<file path="src/rtl/carregador_programa_if.sv">
// carregador_programa_if: instruction-memory write port between the loader and the memory
interface carregador_programa_if #(
  parameter int ADDR_W = 10
);
  logic              mem_we;
  logic [ADDR_W-1:0] mem_addr;
  logic [31:0]       mem_data;
  modport master (output mem_we, mem_addr, mem_data);
  modport slave  (input  mem_we, mem_addr, mem_data);
endinterface

</file>
<file path="src/rtl/carregador_programa.sv">
// carregador_programa: UART program loader writing instruction memory and gating CPU reset
module carregador_programa #(
  parameter int CLKS_PER_BIT = 434,
  parameter int ADDR_W       = 10,
  parameter int MAX_WORDS    = 1024
) (
  input  logic                  clk,
  input  logic                  reset,
  input  logic                  rx,
  input  logic                  start,
  carregador_programa_if.master mem,
  output logic                  cpu_hold,
  output logic                  busy,
  output logic                  done,
  output logic                  erro
);
  localparam int CW = $clog2(CLKS_PER_BIT);
  localparam logic [CW-1:0] FULL = CW'(CLKS_PER_BIT - 1);
  localparam logic [CW-1:0] HALF = CW'(CLKS_PER_BIT / 2 - 1);
  typedef enum logic [2:0] {IDLE, CNT_HI, CNT_LO, DATA, CHK, DONE, ERR} state_t;
  state_t state, nxt;
  logic rx_m, rx_s, rx_d;
  logic r_act;
  logic [CW-1:0] r_cnt;
  logic [3:0] r_idx;
  logic [7:0] r_sh;
  logic tick, stop_smp, rx_stb, rx_ferr, go;
  logic we;
  logic [ADDR_W-1:0] addr;
  logic [31:0] data, asm_w;
  logic [7:0] chk;
  logic [15:0] n, wcnt, cnt_in;
  logic [1:0] bcnt;
  assign mem.mem_we   = we;
  assign mem.mem_addr = addr;
  assign mem.mem_data = data;
  assign busy     = state inside {CNT_HI, CNT_LO, DATA, CHK};
  assign cpu_hold = busy || state == ERR;
  assign go       = start && !busy;
  assign tick     = r_act && r_cnt == (r_idx == 4'd0 ? HALF : FULL);
  assign stop_smp = tick && r_idx == 4'd9;
  assign rx_stb   = stop_smp && rx_s;
  assign rx_ferr  = stop_smp && !rx_s;
  assign cnt_in   = {n[15:8], r_sh};
  // two-flop synchronizer plus one delay flop for falling-edge detection
  always_ff @(posedge clk)
    if (reset) {rx_d, rx_s, rx_m} <= 3'b111;
    else {rx_d, rx_s, rx_m} <= {rx_s, rx_m, rx};
  // 8N1 receiver: idx 0 = start-bit recheck at half bit, 1..8 = data LSB first, 9 = stop
  always_ff @(posedge clk)
    if (reset || !busy) begin
      r_act <= 1'b0;
      r_cnt <= '0;
      r_idx <= '0;
    end else if (!r_act) begin
      r_act <= rx_d && !rx_s;
      r_cnt <= '0;
      r_idx <= '0;
    end else if (tick) begin
      r_cnt <= '0;
      r_act <= !(r_idx == 4'd0 && rx_s) && r_idx != 4'd9;
      r_idx <= r_idx + 4'd1;
      if (r_idx != 4'd0 && r_idx != 4'd9) r_sh <= {rx_s, r_sh[7:1]};
    end else r_cnt <= r_cnt + 1'b1;
  // session state register
  always_ff @(posedge clk)
    state <= reset ? IDLE : nxt;
  // frame sequencing; a framing error anywhere in the session aborts to ERR
  always_comb begin
    nxt = state;
    case (state)
      IDLE, DONE: nxt = go ? CNT_HI : IDLE;
      ERR:        nxt = go ? CNT_HI : ERR;
      CNT_HI:     nxt = rx_ferr ? ERR : rx_stb ? CNT_LO : CNT_HI;
      CNT_LO:     nxt = rx_ferr ? ERR : !rx_stb ? CNT_LO : cnt_in > 16'(MAX_WORDS) ? ERR : cnt_in == '0 ? CHK : DATA;
      DATA:       nxt = rx_ferr ? ERR : (we && wcnt == n) ? CHK : DATA;
      CHK:        nxt = rx_ferr ? ERR : !rx_stb ? CHK : r_sh == chk ? DONE : ERR;
      default:    nxt = IDLE;
    endcase
  end
  // count latch, word assembly, checksum, memory write port and sticky status
  always_ff @(posedge clk)
    if (reset) begin
      we    <= 1'b0;
      addr  <= '0;
      data  <= '0;
      asm_w <= '0;
      chk   <= '0;
      n     <= '0;
      wcnt  <= '0;
      bcnt  <= '0;
      done  <= 1'b0;
      erro  <= 1'b0;
    end else begin
      we <= state == DATA && rx_stb && bcnt == 2'd3;
      if (go) begin
        done <= 1'b0;
        erro <= 1'b0;
        chk  <= '0;
        wcnt <= '0;
        bcnt <= '0;
        addr <= '0;
      end
      if (state == CHK && nxt == DONE) done <= 1'b1;
      if (state != ERR && nxt == ERR) erro <= 1'b1;
      if (rx_stb && state == CNT_HI) n[15:8] <= r_sh;
      if (rx_stb && state == CNT_LO) n[7:0] <= r_sh;
      if (rx_stb && state == DATA) begin
        asm_w <= {asm_w[23:0], r_sh};
        chk   <= chk ^ r_sh;
        bcnt  <= bcnt + 2'd1;
        if (bcnt == 2'd3) begin
          data <= {asm_w[23:0], r_sh};
          addr <= wcnt[ADDR_W-1:0];
          wcnt <= wcnt + 16'd1;
        end
      end
    end
endmodule

</file>
<file path="src/flat_wrapper.sv">
// flat-port wrapper written by rule: the top's interface ports become plain ports
module carregador_programa_flat 
#(
  parameter int CLKS_PER_BIT = 434,
  parameter int ADDR_W       = 10,
  parameter int MAX_WORDS    = 1024
)
  (clk, reset, rx, start, cpu_hold, busy, done, erro, mem_mem_we, mem_mem_addr, mem_mem_data);
  carregador_programa_if #(.ADDR_W(ADDR_W)) mem_i ();
  input  logic clk;
  input  logic reset;
  input  logic rx;
  input  logic start;
  output logic cpu_hold;
  output logic busy;
  output logic done;
  output logic erro;
  output wire logic [$bits(mem_i.mem_we)-1:0] mem_mem_we;
  output wire logic [$bits(mem_i.mem_addr)-1:0] mem_mem_addr;
  output wire logic [$bits(mem_i.mem_data)-1:0] mem_mem_data;
  assign mem_mem_we = mem_i.mem_we;
  assign mem_mem_addr = mem_i.mem_addr;
  assign mem_mem_data = mem_i.mem_data;
  carregador_programa #(.CLKS_PER_BIT(CLKS_PER_BIT), .ADDR_W(ADDR_W), .MAX_WORDS(MAX_WORDS)) u_core (.clk(clk), .reset(reset), .rx(rx), .start(start), .mem(mem_i), .cpu_hold(cpu_hold), .busy(busy), .done(done), .erro(erro));
endmodule
</file>
<file path="config.mk">
export PLATFORM = asap7
export DESIGN_NAME = carregador_programa_flat
export DESIGN_NICKNAME = d
export VERILOG_FILES = /design/src/rtl/carregador_programa_if.sv /design/src/rtl/carregador_programa.sv /design/src/flat_wrapper.sv
export SDC_FILE = /design/constraint.sdc
export NUM_CORES = 1
export LEC_CHECK = 0
export ABC_AREA = 1
export BUFFER_PORTS_ARGS = -buffer_cell BUFx2_ASAP7_75t_R
export CELL_PAD_IN_SITES_DETAIL_PLACEMENT = 0
export CELL_PAD_IN_SITES_GLOBAL_PLACEMENT = 1
export CORE_AREA = 1 1 16.7 16.9
export CORNER = BC
export DETAILED_ROUTE_END_ITERATION = 8
export DIE_AREA = 0 0 17.7 17.9
export HOLD_SLACK_MARGIN = 5.0
export PLACE_DENSITY_LB_ADDON = 0.1
export SLEW_MARGIN = 20
export SYNTH_ARGS = -nofsm -noshare
export SYNTH_HDL_FRONTEND = slang
export SYNTH_SLANG_ARGS = --single-unit
</file>
<file path="constraint.sdc">
# times in ps, capacitances in fF
create_clock -name clk -period 465 [get_ports clk]
set_clock_uncertainty 10 [all_clocks]
set_input_delay 23.25 -clock clk [delete_from_list [all_inputs] [get_ports clk]]
set_output_delay 23.25 -clock clk [all_outputs]
set_load 1 [all_outputs]
</file>
---- After elaboration in Yosys (flattened, before gate mapping) ----
Cells that the tools add are included.
storage, ports and cells
  register bits ........................... 139
  output and inout port bits .............. 47
  logic and storage cells ................. 106
cells by class
  add/subtract/negate cells ............... 4
  order comparisons ....................... 1
  equal/unequal tests ..................... 15
  multiplexer cells ....................... 30
  bitwise operators ....................... 3
  reduce and logical (&&, ||, !) cells .... 34
operator list
  operator                 number
  $mux W16                 3
  $mux W10                 3
  $mux W3                  10
  $pmux W3 S6              1
  $add A16 B1 Y16 const B  1
  $eq A16 B16 Y1           1
  $gt A16 B11 Y1 const B   1
  $logic_and A1 B1 Y1      16
  $logic_not A16 Y1        1
  $mux W8                  2
  $eq A3 B3 Y1 const B     5
  $add A9 B1 Y9 const B    1
  $eq A9 B9 Y1             1
  $mux W9                  1
  $eq A8 B8 Y1             1
  $mux W2                  4
  $reduce_bool A4 Y1       2
  $xor A8 B8 Y8            1
  $eq A3 B2 Y1 const B     2
  $mux W1                  6
  $reduce_bool A2 Y1       3
  $add A4 B1 Y4 const B    1
  $eq A4 B4 Y1 const B     1
  $logic_not A4 Y1         1
  other kinds (13)         18

---- Depth between registers and ports, before layout ----
Gate-level depths: netlist of the first run.
  depth in word-level cells ............... 12
  mapped depth ............................ 15

---- Worst setup path before layout of the first run ----
OpenSTA, ideal clock, no wires.
  path kind ............................... register to register
  from .................................... register u_core.r_idx[0]
  to ...................................... register u_core.wcnt[10]
  setup time .............................. 15.1 ps
  arrival time ............................ 253.8 ps
  required time ........................... 439.9 ps
  slack ................................... 186.2 ps
  cell stages (with the launch flop) ...... 16
  period minus slack after synthesis ...... 278.8 ps
  cell sequence ........................... DFFHQNx1 > NAND2x2 > INVx2 > NAND2x1 > OAI21x1 > AND2x4 > NAND2x2 > INVx4 > NAND2x2 > NOR2x2 > NAND3x2 > INVx4 > BUFx12f > NAND2x2 > OAI21x1 > AOI21x1
between the ends
  word-level cells in the longest chain between the ends .. 8
ends and longest elaborated chain
  item                     line                        source
  start, declared          carregador_programa.sv:25   logic [3:0] r_idx;
  start signal, assigned   carregador_programa.sv:62   r_idx <= r_idx + 4'd1;
  $logic_not A4 Y1         carregador_programa.sv:40   assign tick = r_act && r_cnt == (r_idx == 4'd0 ? HALF : FULL);
  $mux W9                  carregador_programa.sv:40
  $eq A9 B9 Y1             carregador_programa.sv:40
  $logic_and A1 B1 Y1      carregador_programa.sv:40
  $logic_and A1 B1 Y1 (*)  carregador_programa.sv:41   assign stop_smp = tick && r_idx == 4'd9;
  $logic_and A1 B1 Y1 (*)  carregador_programa.sv:42   assign rx_stb = stop_smp && rx_s;
  $logic_and A1 B1 Y1 (*)  carregador_programa.sv:108  if (rx_stb && state == DATA) begin
  $mux W16 (*)             carregador_programa.sv:108
  end signal, assigned     carregador_programa.sv:115  wcnt <= wcnt + 16'd1;
  end, declared            carregador_programa.sv:32   logic [15:0] n, wcnt, cnt_in;
Mark *: on every way between the ends. The rest lies on a longest branch, timed or not.
A chain may end at the register's enable or synchronous reset.

---- Final worst setup path of the first run ----
Same ends and word-level chain as after synthesis.

==> implementation parameters, run 1 <==
Parameter                              Value

Setup path
  Cell Chain, Critical Path    NAND2x2, INVx2, NAND2x1, OAI21x1, AND2x4, NAND2x2, INVx4, NAND2x2, NOR2x2, NAND3x2, INVx4, NAND2x2, OAI21x1, AOI21x1
  Crit-path max cell delay    53 ps
  Slowest stage cell on the critical path    DFFHQNx1_ASAP7_75t_R
  Most frequent CP cell    NAND2x2_ASAP7_75t_R
  Data required time at the worst endpoint    506 ps
  Crit path launch type    register
  Signal arrival time at the worst endpoint    418 ps
  Critical path start-end classification    reg -> reg
  Largest driver fanout on the critical path    42
  Kind of capture point of the worst setup path    register
  Family with the most delay on the worst path    simple AND/OR/NAND/NOR gates
  Buffers plus inverters on the worst setup path    3

Drt
  Residual antenna-violating net count after detailed routing    0
  Number of DRC violations after detailed routing    0
  Via/cell ratio    6.588
  DR WL M4    73 µm
  Detailed-route wire length    1.843 mm
  Routed length on M2    824 µm
  DR vias    6245
  Wirelength per Cell    1.944 µm
  M3 Routed Length    898 µm
  1st-pass router iterations    4
  Number of violations reported at the end of detailed-routing iteration 0    141

Synth
  Unique masters post-synth    34
  Yosys warning count    1
  Post-Synthesis Cell Area    96.48 µm²
  Share of the yosys chip area belonging to registers    0.4201
  Number of instances in the synthesized netlist    769
  Avg Cell Area, Syn    0.1255 µm²
  Synthesized netlist net count    773
  Number of register bits inferred by synthesis    139

Floorplan
  Width of the die    17.70 µm
  Floorplan Core Area    245.2 µm²
  Initial Util    0.3934
  Die area    316.8 µm²
  Ports    51
  Std-Cell Rows    58
  Die height    17.90 µm

Placed design
  DP Wirelength    1.310 mm
  Count of input and output buffers    50
  Routability congestion estimate    0.5429

CTS
  Clock Sink Count    139
  Clock tree from TritonCTS    done
  Number of gates resized after cts    0
  Clock network latency to the later pin of the worst-skew pair    62 ps
  Clock-pin slew on the worst setup and hold paths    14 ps
  Root buffer cell    BUFx4_ASAP7_75t_R
  CTS max path bufs    2
  Clock buffers created by TritonCTS    17
  CTS HTree Levels    4

Timing
  Final count of negative-setup-slack endpoints    0
  Max-slew headroom    0.5645
  Sum Neg Setup Slack    0 ps
  Hold violation total from the final report    0
  Achievable clock frequency    2.655 GHz
  Worst Max-Slew Pin Slew    139.4 ps
  Final Max Slew Viols    0
  Unrepaired setup endpoints after global routing    no
  Tmin final    376.7 ps
  Portion of the clock cycle consumed by the worst path in the final layout    0.8100

Pwr
  Worst vdd rail ir drop    2.858 mV
  LEAKAGE    74.13 nW
  Total power per unit cell area    9273 nW/µm²
  Power Total    0.001007 W

Layout
  Layout overhead on the synthesized area    12.57%
  Final-stage net count    823
  Share of final-layout standard cells stronger than drive strength 1    0.3714
  Leading cell types in the layout, fill and taps excluded    DFFHQNx1_ASAP7_75t_R (139), INVx1_ASAP7_75t_R (135), OA21x2_ASAP7_75t_R (131)
  Leading cell type in the layout, fill and taps excluded    DFFHQNx1_ASAP7_75t_R
  Inserted Diodes    0

Flow run
  Max-cap viol count    0

Global route
  Global-route wire length before repair    2.933 mm
  Total global-route track usage    0.07152
  Maximum number of pins on one net before global-route repair    46
  Number of global-route vias before repair    5924
  Final global-route overflow total    0

Status
  Run status    finished clean

Worst hold path
  Worst hold-check path type    in -> reg
[logic make-up after synthesis]
group | count (synthesis) | synth area share
buffers and inverters | 172 | 0.09128
xor gates and xnor gates | 19 | 0.03159
and+or+nand+nor | 216 | 0.2128
DFF | 139 | 0.4201
AOI/OAI and AO/OA | 223 | 0.2442
[report_power, final]
part	leakage [nW]	switching [W]	internal (W)	total (W)
registers	22.8	0.00000110	0.000451	0.000452
clock network	5.52	0.000225	0.000298	0.000523
logic	45.8	0.0000184	0.0000132	0.0000317
[worst reg2reg max path, stage delays in order (launching register included)]
cell	delay, ps
DFFHQNx1_ASAP7_75t_R	53
NAND2x2_ASAP7_75t_R	20
INVx2_ASAP7_75t_R	7
NAND2x1_ASAP7_75t_R	10
OAI21x1_ASAP7_75t_R	13
AND2x4_ASAP7_75t_R	20
NAND2x2_ASAP7_75t_R	14
INVx4_ASAP7_75t_R	13
NAND2x2_ASAP7_75t_R	15
NOR2x2_ASAP7_75t_R	19
NAND3x2_ASAP7_75t_R	49
INVx4_ASAP7_75t_R	62
NAND2x2_ASAP7_75t_R	38
OAI21x1_ASAP7_75t_R	11
AOI21x1_ASAP7_75t_R	11
[what timing repair did]
item	CTS	global route
endpoints found under the hold margin	12	0
hold buffers	10	0
setup buffers	0	0
[per-stage QoR]
stage | cell area (µm²) | utilization | instances | hold WS [ps] | setup WS, ps
after floorplan | 96.48 | - | 769 | 17.80 | 186.2
after global placement | 101.2 | 0.4126 | 906 | 20.79 | 103.1
after detailed placement | 101.2 | 0.4126 | 906 | 20.72 | 91.60
after CTS | 108.6 | 0.4429 | 948 | 10.02 | 95.08
after global routing | 108.6 | 0.4429 | 948 | 8.585 | 62.58
final | 108.6 | 0.4429 | 948 | 12.12 | 88.33
[cell type report]
| type | instances | area, µm² |
|---|---|---|
| Inverter | 141 | 6.313 |
| Clock inverter | 12 | 2.216 |
| Tap cell | 116 | 3.383 |
| Fill cell | 1277 | 136.6 |
| Multi-Input combinational cell | 458 | 47.14 |
| Timing Repair Buffer | 62 | 4.549 |
| Sequential cell | 139 | 40.53 |
| Clock buffer | 20 | 4.476 |
[per-layer routing]
metal | track usage | share of wire | up-vias
M3 | 0.1425 | 0.49 | 190
M4 | 0.01595 | 0.040 | 46
M2 | 0.1692 | 0.45 | 3426
M6 | 0 | 0 | 0
M1 | - | - | 2583
M7 | 0 | 0 | -
M5 | 0.02100 | 0.026 | 0
[sequential cells by signal, indices dropped and copies added (netlist names), 2 cells and up]
| register | flops |
|---|---|
| u_core.bcnt | 2 |
| u_core.r_sh | 8 |
| u_core.mem.mem_data | 32 |
| u_core.chk | 8 |
| u_core.r_cnt | 9 |
| u_core.asm_w | 24 |
| u_core.r_idx | 4 |
| u_core.state | 3 |
| u_core.mem.mem_addr | 10 |
| u_core.n | 16 |
| u_core.wcnt | 16 |
[cells in the mapped netlist, drive strengths merged]
library cell	count	share of area
AND4	6	0.0063
INV	141	0.065
NAND2	56	0.054
OR5	1	0.0012
XOR2	3	0.0050
BUF	31	0.026
OA21	131	0.14
AO21	32	0.029
AO22	7	0.0095
OR4	2	0.0021
NOR2	44	0.041
OR2	7	0.0063
AOI22	5	0.0076
OAI21	10	0.012
AOI21	22	0.027
XNOR2	16	0.027
DFFHQN	139	0.42
AND2	35	0.032
OAI22	1	0.0015
OA211	10	0.012
NOR3	4	0.0066
AND3	49	0.044
NAND3	9	0.016
AO32	3	0.0036
AOI211	2	0.0036
OR3	3	0.0027
[final timing paths]
kind                            cells past startpoint                    startpoint  slack [ps]                          to
worst max-delay path                               14  u_core.r_idx[0]$_SDFFE_PP0P_          88  u_core.wcnt[10]$_SDFF_PP0_
worst min-delay path                                6                            rx          12      u_core.rx_m$_SDFF_PP1_
worst max register to register                     14  u_core.r_idx[0]$_SDFFE_PP0P_          88  u_core.wcnt[10]$_SDFF_PP0_
worst min register to register                      1        u_core.rx_m$_SDFF_PP1_          18      u_core.rx_s$_SDFF_PP1_
(Power assumes the default switching activity.)
==> run 2: changes to the inputs <==
==> constraint.sdc (replaced) <==
# times in ps, capacitances in fF
create_clock -name clk -period 390 [get_ports clk]
set_clock_uncertainty 10 [all_clocks]
set_input_delay 19.5 -clock clk [delete_from_list [all_inputs] [get_ports clk]]
set_output_delay 19.5 -clock clk [all_outputs]
set_load 1 [all_outputs]
==> implementation parameters, run 2 (synthesized netlist as in run 1, its figures left out) <==
Parameter                              Value

Setup path
  Slowest stage cell on the critical path    DFFHQNx1_ASAP7_75t_R
  Most frequent CP cell    NAND2x2_ASAP7_75t_R
  Register-to-register setup slack    72 ps
  Cell count of the worst reg-to-reg path    14
  Signal arrival time at the worst endpoint    358 ps
  Crit-path max cell delay    53 ps
  Buffers plus inverters on the worst setup path    3
  Origin of the critical flop-to-flop path    u_core.r_idx[0]$_SDFFE_PP0P_
  Family with the most delay on the worst path    simple AND/OR/NAND/NOR gates
  Crit path launch type    register
  Cell Chain, Critical Path    NAND2x2, INVx2, NAND2x1, OAI21x1, AND2x4, NAND2x2, INVx4, NAND2x2, NOR2x2, NAND3x2, INVx4, NAND2x2, OAI21x1, AOI21x1
  Kind of capture point of the worst setup path    register
  Data required time at the worst endpoint    430 ps
  Largest driver fanout on the critical path    42
  Critical R2R Capture    u_core.wcnt[10]$_SDFF_PP0_
  Critical path start-end classification    reg -> reg

Floorplan
  Floorplan Core Area    245.2 µm²
  Die area    316.8 µm²
  Width of the die    17.70 µm
  Std-Cell Rows    58
  Ports    51
  Die height    17.90 µm
  Initial Util    0.3934

Drt
  Detailed-route wire length    1.852 mm
  DR vias    6244
  Via/cell ratio    6.559
  1st-pass router iterations    2
  Number of DRC violations after detailed routing    0
  Wirelength per Cell    1.945 µm
  Number of violations reported at the end of detailed-routing iteration 0    100
  Residual antenna-violating net count after detailed routing    0

Flow run
  Max-cap viol count    0

Placed design
  Count of input and output buffers    50
  Post-placement cell count    909
  DP Wirelength    1.309 mm
  Place WS    77.46 ps
  Routability congestion estimate    0.5422

Global route
  Maximum number of pins on one net before global-route repair    57
  Total global-route track usage    0.07200
  Global-route wire length before repair    2.949 mm
  Final global-route overflow total    0
  Number of global-route vias before repair    5899

Layout
  Share of final-layout standard cells stronger than drive strength 1    0.3744
  # fillers    1273
  Sequential standard cell area    40.53 µm²
  Inserted Diodes    0
  Leading cell types in the layout, fill and taps excluded    DFFHQNx1_ASAP7_75t_R (139), INVx1_ASAP7_75t_R (135), OA21x2_ASAP7_75t_R (131)
  Final-stage net count    827
  Non-filler cells, final    952
  Multi-input combinational cell area    47.14 µm²
  Flip-flop count of the largest register after layout    32
  Leading cell type in the layout, fill and taps excluded    DFFHQNx1_ASAP7_75t_R
  Finished Core Util    0.4433
  Layout overhead on the synthesized area    12.68%

Worst hold path
  Hold wc startpoint    rx
  Worst Hold Depth    6
  Hold endpoint    u_core.rx_m$_SDFF_PP1_
  Worst hold-check path type    in -> reg

Timing
  Final Max Slew Viols    0
  Max-slew headroom    0.6760
  Tmin final    317.7 ps
  Final count of negative-setup-slack endpoints    0
  Final setup margin    72.28 ps
  Unrepaired setup endpoints after global routing    no
  Portion of the clock cycle consumed by the worst path in the final layout    0.8147
  Sum Neg Setup Slack    0 ps
  Achievable clock frequency    3.147 GHz
  Worst Max-Slew Pin Slew    103.7 ps
  Hold violation total from the final report    0

CTS
  CTS max path bufs    2
  Post-CTS setup-driven buffer insertion count    0
  CTS HTree Levels    4
  # hold bufs at CTS    11
  Clock buffers created by TritonCTS    17
  Clock network latency to the later pin of the worst-skew pair    63 ps
  Clock Sink Count    139
  Number of gates resized after cts    0
  Root buffer cell    BUFx4_ASAP7_75t_R
  Clock-pin slew on the worst setup and hold paths    14 ps
  Clock tree from TritonCTS    done

Status
  Run status    finished clean

Pwr
  LEAKAGE    75.07 nW
  Worst vdd rail ir drop    4.314 mV
  Total power per unit cell area    11260 nW/µm²
## run 2: changes by cell type in the layout (fill, tap and decap cells not counted)
cell                      previous run  this run
BUFx6f_ASAP7_75t_R                   0         2
BUFx2_ASAP7_75t_R                   60        61
BUFx12_ASAP7_75t_R                   1         4
CKINVDCx8_ASAP7_75t_R                1         0
INVx5_ASAP7_75t_R                    0         2
CKINVDCx6p67_ASAP7_75t_R             3         1
BUFx3_ASAP7_75t_R                    2         3
BUFx4f_ASAP7_75t_R                   0         2
INVx6_ASAP7_75t_R                    6         2
## run 2: layout make-up
type,instances,share of cell area
Clock inverter,7,0.008584
Timing Repair Buffer,66,0.04600
Inverter,141,0.05807
Tap cell,116,0.03112
Sequential cell,139,0.3729
Clock buffer,25,0.04976
Multi-Input combinational cell,458,0.4336
## run 2: worst max-delay path by stage
stage	start	end	slack (ps)	cells past startpoint
after floorplan	u_core.r_idx[0]$_SDFFE_PP0P_	u_core.wcnt[10]$_SDFF_PP0_	111	15
after global placement	u_core.r_idx[0]$_SDFFE_PP0P_	u_core.wcnt[10]$_SDFF_PP0_	84	14
after detailed placement	u_core.r_idx[0]$_SDFFE_PP0P_	u_core.wcnt[10]$_SDFF_PP0_	77	14
after CTS	u_core.r_idx[0]$_SDFFE_PP0P_	u_core.wcnt[10]$_SDFF_PP0_	76	14
after global routing	u_core.r_idx[0]$_SDFFE_PP0P_	u_core.wcnt[10]$_SDFF_PP0_	59	14
final	u_core.r_idx[0]$_SDFFE_PP0P_	u_core.wcnt[10]$_SDFF_PP0_	72	14
## run 2: stage by stage
step,hold slack [ps],total power [W],cell area (µm²)
after global placement,21.34,0.0005931,101.6
after floorplan,14.05,0.0005895,96.48
after global routing,5.861,0.001250,108.7
after CTS,6.563,0.001230,108.7
final,8.496,0.001224,108.7
after detailed placement,21.56,0.0005932,101.6
## run 2: per-layer routing
layer,track usage,part of all wire,vias to the layer above,wire (µm)
M1,-,-,2591,-
M7,0,0,-,0
M2,0.1743,0.46,3429,847
M5,0.01833,0.022,0,41
M4,0.01814,0.039,47,73
M6,0,0,0,0
M3,0.1407,0.48,177,889
## run 2: power breakdown
| part | switching (W) | total (W) | internal (W) |
|---|---|---|---|
| Combinational | 0.0000219 | 0.0000381 | 0.0000161 |
| Clock | 0.000242 | 0.000646 | 0.000404 |
| Sequential | 0.00000132 | 0.000540 | 0.000539 |
| Total | 0.000265 | 0.00122 | 0.000959 |
## run 2: tightest hold or removal path: cells and delay by family
kind,cells,cell delay (ps)
buffers and inverters,5,58
and+or+nand+nor,1,14
==> run 3: changes to the inputs <==
==> constraint.sdc (replaced) <==
# times in ps, capacitances in fF
create_clock -name clk -period 310 [get_ports clk]
set_clock_uncertainty 10 [all_clocks]
set_input_delay 15.5 -clock clk [delete_from_list [all_inputs] [get_ports clk]]
set_output_delay 15.5 -clock clk [all_outputs]
set_load 1 [all_outputs]
==> implementation parameters, run 3 (synthesized netlist as in run 1, its figures left out) <==
Parameter                              Value

Status
  Run status    finished clean

Floorplan
  Floorplan Core Area    245.2 µm²
  Initial Util    0.3934
  Std-Cell Rows    58
  Ports    51
  Width of the die    17.70 µm
  Die height    17.90 µm
  Die area    316.8 µm²

CTS
  Clock-pin slew on the worst setup and hold paths    13 ps
  Clock network latency to the later pin of the worst-skew pair    63 ps
  CTS HTree Levels    4
  Clock Sink Count    139
  CTS max path bufs    2
  Clock buffers created by TritonCTS    17
  Root buffer cell    BUFx4_ASAP7_75t_R
  Clock tree from TritonCTS    done

Placed design
  Count of input and output buffers    50
  Place WS    12.83 ps
  Routability congestion estimate    0.5335
  DP Wirelength    1.337 mm

Timing
  Achievable clock frequency    3.354 GHz
  Max-slew headroom    0.7121
  Worst Max-Slew Pin Slew    92.12 ps
  Portion of the clock cycle consumed by the worst path in the final layout    0.9618
  Tmin final    298.2 ps
  Final setup margin    11.83 ps
  Final count of negative-setup-slack endpoints    0
  Sum Neg Setup Slack    0 ps
  Final Max Slew Viols    0
  Hold violation total from the final report    0
  Unrepaired setup endpoints after global routing    no

Setup path
  Critical path start-end classification    reg -> reg
  Crit path launch type    register
  Kind of capture point of the worst setup path    register
  Data required time at the worst endpoint    354 ps
  Slowest stage cell on the critical path    DFFHQNx2_ASAP7_75t_R
  Signal arrival time at the worst endpoint    342 ps
  Largest driver fanout on the critical path    25
  Family with the most delay on the worst path    simple AND/OR/NAND/NOR gates
  Cell Chain, Critical Path    AND2x2, NAND2x1, OAI21x1, AND2x4, NAND2x2, INVx4, NAND2x2, NOR2x2, NAND3x2, BUFx3, OA21x2, OA21x2
  Crit-path max cell delay    50 ps
  Buffers plus inverters on the worst setup path    2

Drt
  DR vias    6342
  Number of DRC violations after detailed routing    0
  Via/cell ratio    6.572
  Wirelength per Cell    1.926 µm
  Detailed-route wire length    1.859 mm
  Residual antenna-violating net count after detailed routing    0
  Number of violations reported at the end of detailed-routing iteration 0    108
  1st-pass router iterations    3

Global route
  Total global-route track usage    0.07282
  Maximum number of pins on one net before global-route repair    45
  Final global-route overflow total    0
  Number of global-route vias before repair    5884
  Global-route wire length before repair    2.967 mm

Layout
  Final-stage net count    840
  Inserted Diodes    0
  # fillers    1230
  Flip-flop count of the largest register after layout    32
  Leading cell type in the layout, fill and taps excluded    DFFHQNx1_ASAP7_75t_R
  Finished Core Util    0.4508
  Share of final-layout standard cells stronger than drive strength 1    0.3852
  Leading cell types in the layout, fill and taps excluded    DFFHQNx1_ASAP7_75t_R (138), INVx1_ASAP7_75t_R (135), OA21x2_ASAP7_75t_R (131)
  Layout overhead on the synthesized area    14.60%

Pwr
  Total power per unit cell area    14130 nW/µm²
  Worst vdd rail ir drop    4.700 mV
  LEAKAGE    76.52 nW

Flow run
  Max-cap viol count    0

Worst hold path
  Worst hold-check path type    in -> reg
==> run 3: cell count changes in the layout (fill, tap and decap cells not counted), sizes merged <==
cell | before | now
BUF | 91 | 102
CKINVDC | 1 | 4
INV | 147 | 146
==> run 3: worst min-delay path, delay by kind of cell <==
| family | cells | cell delay (ps) |
|---|---|---|
| AOI/OAI and AO/OA | 1 | 11 |
| buffers and inverters | 3 | 38 |
| and+or+nand+nor | 2 | 26 |
==> run 3: path summary, 6_finish.rpt <==
path / cells after the start / slack (ps) / from / to
min: 6 / 8 / start / u_core.wcnt[14]$_SDFF_PP0_
max reg2reg: 12 / 12 / u_core.r_idx[1]$_SDFFE_PP0P_ / u_core.mem.mem_data[24]$_SDFFE_PP0P_
min reg2reg: 1 / 21 / u_core.rx_m$_SDFF_PP1_ / u_core.rx_s$_SDFF_PP1_
max: 12 / 12 / u_core.r_idx[1]$_SDFFE_PP0P_ / u_core.mem.mem_data[24]$_SDFFE_PP0P_
==> run 3: layer usage <==
metal / vias to the layer above / share of wire / wire, µm / GRT usage
M7: - / 0 / 0 / 0
M6: 0 / 0 / 0 / 0
M5: 0 / 0.024 / 44 / 0.01808
M4: 51 / 0.046 / 86 / 0.01936
M3: 190 / 0.49 / 914 / 0.1474
M2: 3483 / 0.44 / 813 / 0.1697
M1: 2618 / - / - / -
==> run 3: timing repair <==
| item | 4_1_cts | 5_1_grt |
|---|---|---|
| setup buffers | 0 | 0 |
| hold buffers | 12 | 0 |
| setup endpoints to repair | 0 | 2 |
| endpoints found under the hold margin | 21 | 0 |
| gates resized for setup | 0 | 3 |
==> run 3: per-stage QoR <==
stage	hold slack (ps)	total power [W]	cells	area [µm²]
finish	7.960	0.001563	965	110.6
global route	7.263	0.001592	965	110.6
CTS	6.123	0.001570	965	110.5
detailed placement	20.59	0.0007481	921	102.5
global placement	20.71	0.0007479	921	102.5
floorplan	10.05	0.0007416	769	96.48
==> run 3: final cells by class <==
type                       instances  area, µm²  share of cell area
clock buffer                      23      5.351             0.04840
multi-input combinational        458      47.14              0.4263
timing repair buffer              79      6.007             0.05433
sequential                       139      40.55              0.3667
clock inverter                     9      1.793             0.01622
tap                              116      3.383             0.03059
inverter                         141      6.342             0.05737
==> run 3: power by group <==
group / internal (W) / total (W) / switching (W)
clock network: 0.000515 / 0.000834 / 0.000319
registers: 0.000677 / 0.000679 / 0.00000114
logic: 0.0000219 / 0.0000504 / 0.0000285
total: 0.00121 / 0.00156 / 0.000348
